File: src/rtl/nway_mux_skid_if.sv
// nway_mux_skid_if
//   Handshake/data bundle for the N-way mux with skid buffer.
//   Upstream side:   in_valid, in_ready, sel, in_data (input k = in_data[k*WIDTH +: WIDTH])
//   Downstream side: out_valid, out_ready, out_data, out_sel
//   Modports: slave  = the mux block itself
//             master = the environment driving it (upstream source + downstream sink)
//   Handshake rule, both sides: a transfer happens at a rising clk edge exactly when
//   valid and ready are both 1; the source holds its payload while valid=1 and ready=0.
interface nway_mux_skid_if #(
  parameter int WIDTH = 32,
  parameter int N     = 4,
  localparam int SEL_W = $clog2(N)
);
  logic               in_valid;
  logic               in_ready;
  logic [SEL_W-1:0]   sel;
  logic [N*WIDTH-1:0] in_data;
  logic               out_valid;
  logic               out_ready;
  logic [WIDTH-1:0]   out_data;
  logic [SEL_W-1:0]   out_sel;

  modport slave (
    input  in_valid, sel, in_data, out_ready,
    output in_ready, out_valid, out_data, out_sel
  );

  modport master (
    output in_valid, sel, in_data, out_ready,
    input  in_ready, out_valid, out_data, out_sel
  );
endinterface

File: src/rtl/nway_mux_skid.sv
// nway_mux_skid
//   N-way WIDTH-bit selector with a registered output stage and a 2-entry skid
//   buffer (MAIN drives the outputs, SKID catches one extra word while stalled).
//   Ports:
//     clk       rising-edge clock
//     rst       synchronous active-high reset
//     bus       nway_mux_skid_if.slave: in_valid/in_ready/sel/in_data upstream,
//               out_valid/out_ready/out_data/out_sel downstream
//     err_clr   clears sel_err
//     sel_err   sticky flag: a select >= N was accepted
//     xfer_cnt  wrapping count of output handshakes
//     dbg_state occupancy state (EMPTY/ONE/FULL)
module nway_mux_skid #(
  parameter int WIDTH = 32,
  parameter int N     = 4,
  parameter int CNT_W = 16,
  localparam int SEL_W = $clog2(N)
) (
  input  logic              clk,
  input  logic              rst,
  nway_mux_skid_if.slave    bus,
  input  logic              err_clr,
  output logic              sel_err,
  output logic [CNT_W-1:0]  xfer_cnt,
  output logic [1:0]        dbg_state
);

  localparam logic [1:0] S_EMPTY = 2'd0;
  localparam logic [1:0] S_ONE   = 2'd1;
  localparam logic [1:0] S_FULL  = 2'd2;

  logic [1:0]       state_q, state_d;
  logic [WIDTH-1:0] main_data_q, main_data_d;
  logic [SEL_W-1:0] main_sel_q, main_sel_d;
  logic [WIDTH-1:0] skid_data_q, skid_data_d;
  logic [SEL_W-1:0] skid_sel_q, skid_sel_d;
  logic             in_ready_q;
  logic             sel_err_q, sel_err_d;
  logic [CNT_W-1:0] xfer_cnt_q;

  logic [WIDTH-1:0] word;
  logic             sel_illegal;
  logic             accept;
  logic             emit;

  // Out-of-range selects fall through the loop and leave word at zero.
  always_comb begin
    word = '0;
    for (int k = 0; k < N; k++) begin
      if (bus.sel == SEL_W'(k)) word = bus.in_data[k*WIDTH +: WIDTH];
    end
  end

  // Extra top bit so N itself is representable for the compare.
  assign sel_illegal = ({1'b0, bus.sel} >= (SEL_W+1)'(N));

  assign accept = bus.in_valid & in_ready_q;
  assign emit   = bus.out_valid & bus.out_ready;

  always_comb begin
    state_d     = state_q;
    main_data_d = main_data_q;
    main_sel_d  = main_sel_q;
    skid_data_d = skid_data_q;
    skid_sel_d  = skid_sel_q;
    case (state_q)
      S_EMPTY: begin
        if (accept) begin
          main_data_d = word;
          main_sel_d  = bus.sel;
          state_d     = S_ONE;
        end
      end
      S_ONE: begin
        if (accept && emit) begin
          main_data_d = word;
          main_sel_d  = bus.sel;
        end else if (accept) begin
          skid_data_d = word;
          skid_sel_d  = bus.sel;
          state_d     = S_FULL;
        end else if (emit) begin
          state_d = S_EMPTY;
        end
      end
      S_FULL: begin
        // in_ready is low here, so only the drain side can move.
        if (emit) begin
          main_data_d = skid_data_q;
          main_sel_d  = skid_sel_q;
          state_d     = S_ONE;
        end
      end
      default: state_d = S_EMPTY;
    endcase
  end

  // Set has priority over clear so an error in the clearing cycle is not lost.
  always_comb begin
    sel_err_d = sel_err_q;
    if (accept && sel_illegal) sel_err_d = 1'b1;
    else if (err_clr)          sel_err_d = 1'b0;
  end

  always_ff @(posedge clk) begin
    if (rst) begin
      state_q     <= S_EMPTY;
      main_data_q <= '0;
      main_sel_q  <= '0;
      skid_data_q <= '0;
      skid_sel_q  <= '0;
      in_ready_q  <= 1'b1;
      sel_err_q   <= 1'b0;
      xfer_cnt_q  <= '0;
    end else begin
      state_q     <= state_d;
      main_data_q <= main_data_d;
      main_sel_q  <= main_sel_d;
      skid_data_q <= skid_data_d;
      skid_sel_q  <= skid_sel_d;
      // Registered from next state: no combinational out_ready -> in_ready path.
      in_ready_q  <= (state_d != S_FULL);
      sel_err_q   <= sel_err_d;
      if (emit) xfer_cnt_q <= xfer_cnt_q + 1'b1;
    end
  end

  assign bus.in_ready  = in_ready_q;
  assign bus.out_valid = (state_q != S_EMPTY);
  assign bus.out_data  = main_data_q;
  assign bus.out_sel   = main_sel_q;
  assign sel_err       = sel_err_q;
  assign xfer_cnt      = xfer_cnt_q;
  assign dbg_state     = state_q;

endmodule

File: src/flat_wrapper.sv
// flat-port wrapper written by rule: the top's interface ports become plain ports
module nway_mux_skid_flat 
#(
  parameter int WIDTH = 32,
  parameter int N     = 4,
  parameter int CNT_W = 16,
  localparam int SEL_W = $clog2(N)
)
  (clk, rst, err_clr, sel_err, xfer_cnt, dbg_state, bus_in_valid, bus_sel, bus_in_data, bus_out_ready, bus_in_ready, bus_out_valid, bus_out_data, bus_out_sel);
  nway_mux_skid_if #(.WIDTH(WIDTH), .N(N)) bus_i ();
  input  logic clk;
  input  logic rst;
  input  logic err_clr;
  output logic sel_err;
  output logic [CNT_W-1:0] xfer_cnt;
  output logic [1:0] dbg_state;
  input wire logic [$bits(bus_i.in_valid)-1:0] bus_in_valid;
  input wire logic [$bits(bus_i.sel)-1:0] bus_sel;
  input wire logic [$bits(bus_i.in_data)-1:0] bus_in_data;
  input wire logic [$bits(bus_i.out_ready)-1:0] bus_out_ready;
  output wire logic [$bits(bus_i.in_ready)-1:0] bus_in_ready;
  output wire logic [$bits(bus_i.out_valid)-1:0] bus_out_valid;
  output wire logic [$bits(bus_i.out_data)-1:0] bus_out_data;
  output wire logic [$bits(bus_i.out_sel)-1:0] bus_out_sel;
  assign bus_i.in_valid = bus_in_valid;
  assign bus_i.sel = bus_sel;
  assign bus_i.in_data = bus_in_data;
  assign bus_i.out_ready = bus_out_ready;
  assign bus_in_ready = bus_i.in_ready;
  assign bus_out_valid = bus_i.out_valid;
  assign bus_out_data = bus_i.out_data;
  assign bus_out_sel = bus_i.out_sel;
  nway_mux_skid #(.WIDTH(WIDTH), .N(N), .CNT_W(CNT_W)) u_core (.clk(clk), .rst(rst), .bus(bus_i), .err_clr(err_clr), .sel_err(sel_err), .xfer_cnt(xfer_cnt), .dbg_state(dbg_state));
endmodule
File: config.mk
export PLATFORM = asap7
export DESIGN_NAME = nway_mux_skid_flat
export DESIGN_NICKNAME = d
export VERILOG_FILES = /design/src/rtl/nway_mux_skid_if.sv /design/src/rtl/nway_mux_skid.sv /design/src/flat_wrapper.sv
export SDC_FILE = /design/constraint.sdc
export NUM_CORES = 1
export LEC_CHECK = 0
export BUFFER_PORTS_ARGS = -buffer_cell BUFx4_ASAP7_75t_R
export CAP_MARGIN = 20
export CORE_ASPECT_RATIO = 1.75
export CORE_MARGIN = 1.2
export CORE_UTILIZATION = 55
export CORNER = BC
export DETAILED_ROUTE_END_ITERATION = 10
export GPL_TIMING_DRIVEN = 0
export MAX_ROUTING_LAYER = M5
export PLACE_DENSITY = 0.83
export SLEW_MARGIN = 5
export SYNTH_ARGS = -nofsm -noshare
export SYNTH_HDL_FRONTEND = slang
export SYNTH_SLANG_ARGS = --single-unit
File: constraint.sdc
# times in ps, capacitances in fF
create_clock -name clk -period 360 [get_ports clk]
set_clock_uncertainty 5 [all_clocks]
set_input_delay 36 -clock clk [delete_from_list [all_inputs] [get_ports clk]]
set_output_delay 36 -clock clk [all_outputs]
set_load 10 [all_outputs]
==> results of run 1 <==
[cell families after synthesis]
| group | count (synthesis) |
|---|---|
| xor+xnor | 2 |
| flops | 87 |
| other cells | 1 |
| simple gates | 242 |
| buf+inv | 189 |
| compound gates | 192 |
[power by group through the flow]
stage	logic (W)	clock network (W)	registers, W
2_1_floorplan	0.000244	0	0.000414
3_3_place_gp	0.000345	0	0.000415
3_5_place_dp	0.000348	0	0.000416
4_1_cts	0.000350	0.000237	0.000402
5_1_grt	0.000361	0.000246	0.000403
6_report	0.000349	0.000238	0.000402
[worst paths after layout]
check                                                startpoint                                  end  depth (start not counted)
worst max-delay path             u_core.dbg_state[0]$_SDFF_PP0_                        bus_out_valid                          4
worst min-delay path                                        rst     u_core.xfer_cnt[10]$_SDFFE_PP0P_                          3
worst max register to register   u_core.dbg_state[1]$_SDFF_PP0_  u_core.skid_data_q[28]$_SDFFE_PP0P_                          6
worst min register to register  u_core.xfer_cnt[3]$_SDFFE_PP0P_      u_core.xfer_cnt[3]$_SDFFE_PP0P_                          2
[worst reg2reg max path: cells and delay by family (launching register included)]
kind / cells / stage delay, ps
compound gates: 1 / 20
buf+inv: 3 / 62
flops: 1 / 55
simple gates: 2 / 47
[metal layers]
layer  share of wire, %  vias up  track usage (%)
M1                    -     2827                -
M2                   32     3809             22.8
M3                   54      457             27.9
M4                  7.7      123             2.77
M5                  6.2        0             4.53
M6                    0        0                -
M7                    0        -                -
[registers in the layout, summed over array words and instances, names as in the netlist]
signal               count
u_core.bus.in_ready      1
u_core.bus.out_data     32
u_core.bus.out_sel       2
u_core.dbg_state         2
u_core.skid_data_q      32
u_core.skid_sel_q        2
u_core.xfer_cnt         16
[repair_timing]
action / 4_1_cts / 5_1_grt
endpoints found under the setup margin: 0 / 0
hold buffers: 3 / 0
endpoints found under the hold margin: 3 / 0
[through the flow]
stage,area (sq um),total power [W],instances,setup WS (ps)
finish,109,0.000990,1036,149
global route,109,0.00101,1036,142
CTS,109,0.000988,1036,148
detailed placement,107,0.000763,1018,161
global placement,107,0.000760,1018,164
floorplan,84.4,0.000659,713,163
[cells in the mapped netlist]
library cell  count  area, sq um
AND2x2            5        0.437
AND3x1            9        0.787
AND5x1            1        0.117
AO21x1            7        0.612
AO31x2            2        0.467
AOI21x1           1        0.117
BUFx12f           3        0.787
BUFx2            37         2.70
BUFx3            20         1.75
BUFx6f            4        0.583
DFFHQNx1         87         25.4
INVx1           124         5.42
INVx3             1       0.0729
NAND2x1         100         8.75
NOR2x1           36         3.15
NOR3x1           36         5.77
OA211x2         139         16.2
OA21x2            5        0.510
OAI21x1           6        0.700
OAI22x1          32         4.67
OR2x2             3        0.262
OR3x1            41         3.59
OR3x2             1        0.102
OR4x1             6        0.612
OR5x1             4        0.467
TIELOx1           1       0.0437
XNOR2x2           2        0.321
[layout make-up]
| cell class | count | area (sq um) | area share (%) |
|---|---|---|---|
| Inverter | 125 | 5.50 | 5.05 |
| Clock buffer | 13 | 1.62 | 1.49 |
| Tap cell | 120 | 3.50 | 3.22 |
| Sequential cell | 87 | 25.4 | 23.3 |
| Tie cell | 1 | 0.0437 | 0.0402 |
| Multi-Input combinational cell | 436 | 47.6 | 43.8 |
| Timing Repair Buffer | 188 | 19.1 | 17.6 |
| Buffer | 64 | 5.82 | 5.35 |
| Clock inverter | 2 | 0.146 | 0.134 |
==> results_dict.tcl, run 1 <==
set metrics [dict create \
    yosys_warnings 1 \
    cp-start-kind "register" \
    power_leakage_nw 70.3 \
    slowest_delay_ps 41 \
    diodes 0 \
    crit_family "buffers and inverters" \
    grt-ovfl-total 0 \
    die_x_um 11.8 \
    wirelength_m2_um 702 \
    hold_violations 0 \
    p_sw_w 0.000312 \
    grt_use_total_pct 15.7 \
    rsz0062_at_grt "false" \
    synth_comb_area_leader "simple AND/OR/NAND/NOR gates" \
    vdd_drop_max_mv 3.23 \
    wl_um 2210 \
    crit_buf_inv 3 \
    final_cell_mix "194 x BUFx4, 139 x OA211x2, 124 x INVx1, 100 x NAND2x1, 87 x DFFHQNx1" \
    maxSlewHeadroom_pct 81.5 \
    seqPwrFrac_pct 40.6 \
    area_growth_pct 28.9 \
    cts_setup_buffers 0 \
    final_core_util_pct 72.3 \
    tritoncts "done" \
    power_switching_share_pct 31.6 \
    maxSlewViolCount 0 \
    dp_hpwl_um 1780 \
    setup-tns-final_ps 0 \
    path_clk_slew_ps 19 \
    final.fill_count 785 \
    min_path_type "in2reg" \
    route.m3.wl_um 1200 \
    cts_buffers 9 \
    io_buffer_count 185 \
    grt_pass1_vias 7285 \
    grt_start_max_net_pins 14 \
    syn_area_sq_um 84.4 \
    crit_type "reg2out" \
    synth-simple-area-share_pct 28.5 \
    drt_first_pass_iters 4 \
    cp_slowest_cell "DFFHQNx1" \
    via_count 7216 \
    synthCells 713 \
    ios 190 \
    drc 0 \
    fp-row-count 60 \
    status "finished, final reports clean" \
    synth_cell_type_count 27 \
    crit_arrival_ps 170 \
    powerDensity_mw_per_mm2 9100 \
    synth_compound_area_share_pct 27.6 \
    clkLatencyLatePin_ps 48 \
    ant_nets 0 \
    finalCritPeriodShare_pct 58.7 \
    fp.coreArea_sq_um 150 \
    synthAdderAreaFrac_pct 0 \
    setup_violations 0 \
    tightest_slew_ps 59.1 \
    grt_pass1_wl_um 3440 \
    power_frac_comb_pct 35.3 \
    via_per_inst 6.97 \
    finalWorstPathRequiredPeriod_ps 211 \
    cts_num_sinks 87 \
    hold-worst-slack_ps 6.39 \
    routedWlPerCell_um 2.13 \
    drtIter0Drc 204 \
    wl_m4_um 169 \
    ctsResizeCount 0 \
    fp.dieH_um 18.8 \
    drv_cap 0 \
    reg2reg_slack_ps 162 \
    critical_path.max_fanout 10 \
    ys_seq_elements 87 \
    final_nets 1047 \
    fmax_mhz 4730 \
    cts_root_buf "BUFx4" \
    syn-num-nets 848 \
    start_util_pct 56.1 \
    layout_commonest_cell "BUFx4" \
    synthXorXnorAreaFrac_pct 0.380 \
    pwr-share-clk_pct 24.1 \
    critPathRequiredTime_ps 319 \
    htreeDepth 3 \
    gp_congestion 0.615 \
    power.internal_w 0.000677 \
    layout-drive-gt1-share_pct 46.4 \
    clock_path_buffers 2 \
    dieArea_sq_um 221 \
    avgSynthCellArea_sq_um 0.118 \
    critPathCaptureType "output pin" \
    ys_seq_area_share_pct 30.1 \
    path_cells "BUFx3 > AND2x2 > INVx1 > BUFx4" \
]
Power figures use the tool's default switching activity.
==> inputs of run 2 (changes only) <==
CORE_UTILIZATION = 49   (was 55)
PLACE_DENSITY = 0.78   (was 0.83)
clock period = 170 ps   (was 360 ps; I/O delays follow)
==> results_dict.tcl, run 2 (synthesized netlist as in run 1, its figures left out) <==
set metrics [dict create \
    grt_start_max_net_pins 17 \
    maxSlewHeadroom_pct 84.8 \
    area_growth_pct 39.0 \
    design_area_sq_um 117 \
    dp_cells 1024 \
    stdcell_count 1073 \
    tightest_slew_ps 48.6 \
    vdd_drop_max_mv 8.38 \
    r2r-end "u_core.skid_data_q[21]$_SDFFE_PP0P_" \
    ant_nets 0 \
    grt_pass1_vias 7317 \
    crit_arrival_ps 228 \
    cts_root_buf "BUFx4" \
    io_buffer_count 185 \
    rr_startpoint "u_core.dbg_state[1]$_SDFF_PP0_" \
    min_path_type "in2reg" \
    grt-ovfl-total 0 \
    htreeDepth 3 \
    setup_ws_ps -21.1 \
    cp-start-kind "register" \
    drtIter0Drc 230 \
    setup_violations 79 \
    dieArea_sq_um 243 \
    reg2reg_slack_ps -21 \
    dp_hpwl_um 1810 \
    layout-drive-gt1-share_pct 49.0 \
    fp-row-count 63 \
    power_leakage_nw 82.8 \
    final_nets 1077 \
    critPathCaptureType "register" \
    path_clk_slew_ps 22 \
    cts_buffers 9 \
    maxSlewViolCount 0 \
    finalWorstPathRequiredPeriod_ps 191 \
    final_core_util_pct 70.2 \
    status "finished with violations" \
    via_per_inst 6.81 \
    diodes 0 \
    final_cell_mix "191 x BUFx4, 139 x OA211x2, 122 x INVx1, 97 x NAND2x1, 85 x DFFHQNx1" \
    startpoint "u_core.dbg_state[1]$_SDFF_PP0_" \
    grt_pass1_wl_um 3550 \
    wirelength_m2_um 712 \
    ios 190 \
    drt_first_pass_iters 4 \
    hold_violations 0 \
    clkLatencyLatePin_ps 50 \
    critical_path.max_fanout 10 \
    rsz0062_at_grt "true" \
    tritoncts "done" \
    wl_m4_um 175 \
    rr_worst_depth 7 \
    drv_cap 0 \
    placed_area_sq_um 108 \
    routedWlPerCell_um 2.19 \
    final.fill_count 873 \
    grt_use_total_pct 14.9 \
    wl_um 2350 \
    fp.dieH_um 19.8 \
    powerDensity_mw_per_mm2 19300 \
    finalCritPeriodShare_pct 112 \
    clock_path_buffers 2 \
    fmax_mhz 5230 \
    via_count 7308 \
    critPathRequiredTime_ps 207 \
    layout_commonest_cell "BUFx4" \
    fp.coreArea_sq_um 167 \
    violations "setup timing" \
    crit_type "reg2reg" \
    drc 0 \
    cp-endpoint "u_core.skid_data_q[21]$_SDFFE_PP0P_" \
    start_util_pct 50.5 \
    gp_congestion 0.624 \
    route.m3.wl_um 1300 \
    cts_num_sinks 87 \
    die_x_um 12.3 \
]
run 2: cell types whose count changed in the layout (fill, tap and decap cells not counted), sizes merged:
cell | previous run | this run
BUF | 265 | 293
CKINVDC | 0 | 1
INV | 127 | 129
run 2: where the power goes:
part	switching, W	internal (W)	total, W
logic	0.000387	0.000406	0.000793
registers	0.0000226	0.000827	0.000850
clock network	0.000315	0.000308	0.000623
run 2: critical path, cell delays in order (launching register included):
cell	delay, ps
DFFHQNx2	49
BUFx6f	17
INVx6	6
OR5x1	32
BUFx6f	19
BUFx6f	19
NAND2x1	11
OA211x2	20
run 2: how the worst min path moves through the flow:
| stage | slack, ps | startpoint | cells past startpoint | endpoint |
|---|---|---|---|---|
| after floorplan | 7 | rst | 1 | u_core.xfer_cnt[10]$_SDFFE_PP0P_ |
| after global placement | 23 | bus_out_ready | 2 | u_core.dbg_state[1]$_SDFF_PP0_ |
| after detailed placement | 24 | bus_out_ready | 2 | u_core.dbg_state[1]$_SDFF_PP0_ |
| after CTS | 6 | bus_out_ready | 4 | u_core.bus.in_ready$_SDFF_PP1_ |
| after global routing | 7 | bus_out_ready | 4 | u_core.bus.in_ready$_SDFF_PP1_ |
| final | 8 | bus_out_ready | 4 | u_core.bus.in_ready$_SDFF_PP1_ |
run 2: layer usage:
layer | track usage, % | up-vias | part of all wire [%]
M1 | - | 2888 | -
M2 | 20.9 | 3801 | 30
M3 | 27.0 | 480 | 55
M4 | 2.12 | 139 | 7.4
M5 | 4.90 | 0 | 6.9
M6 | - | 0 | 0
M7 | - | - | 0
run 2: layout make-up:
type	instances	area, sq um	share of cell area, %
Buffer	63	8.85	7.55
Multi-Input combinational cell	436	48.0	40.9
Tie cell	1	0.0437	0.0373
Tap cell	126	3.67	3.13
Timing Repair Buffer	219	23.2	19.8
Inverter	125	5.60	4.77
Clock buffer	11	1.79	1.53
Clock inverter	5	0.729	0.622
Sequential cell	87	25.4	21.7
run 2: metrics by stage:
stage                     TNS (ps)  power, W  setup WS, ps  hold WS, ps
after floorplan               -843   0.00140         -14.0         6.73
after global placement       -1054   0.00161         -20.2         23.5
after detailed placement     -1093   0.00162         -21.4         23.8
after CTS                     -802   0.00224         -14.9         6.09
after global routing         -1271   0.00231         -22.5         7.39
final                        -1036   0.00227         -21.1         7.69
run 2: timing repair:
action,4_1_cts,5_1_grt
pin swaps,25,17
resized for setup,51,33
setup buffers,10,8
endpoints found under the setup margin,79,83
cloned,7,3
hold buffers,6,0
hold endpoints to repair,5,0
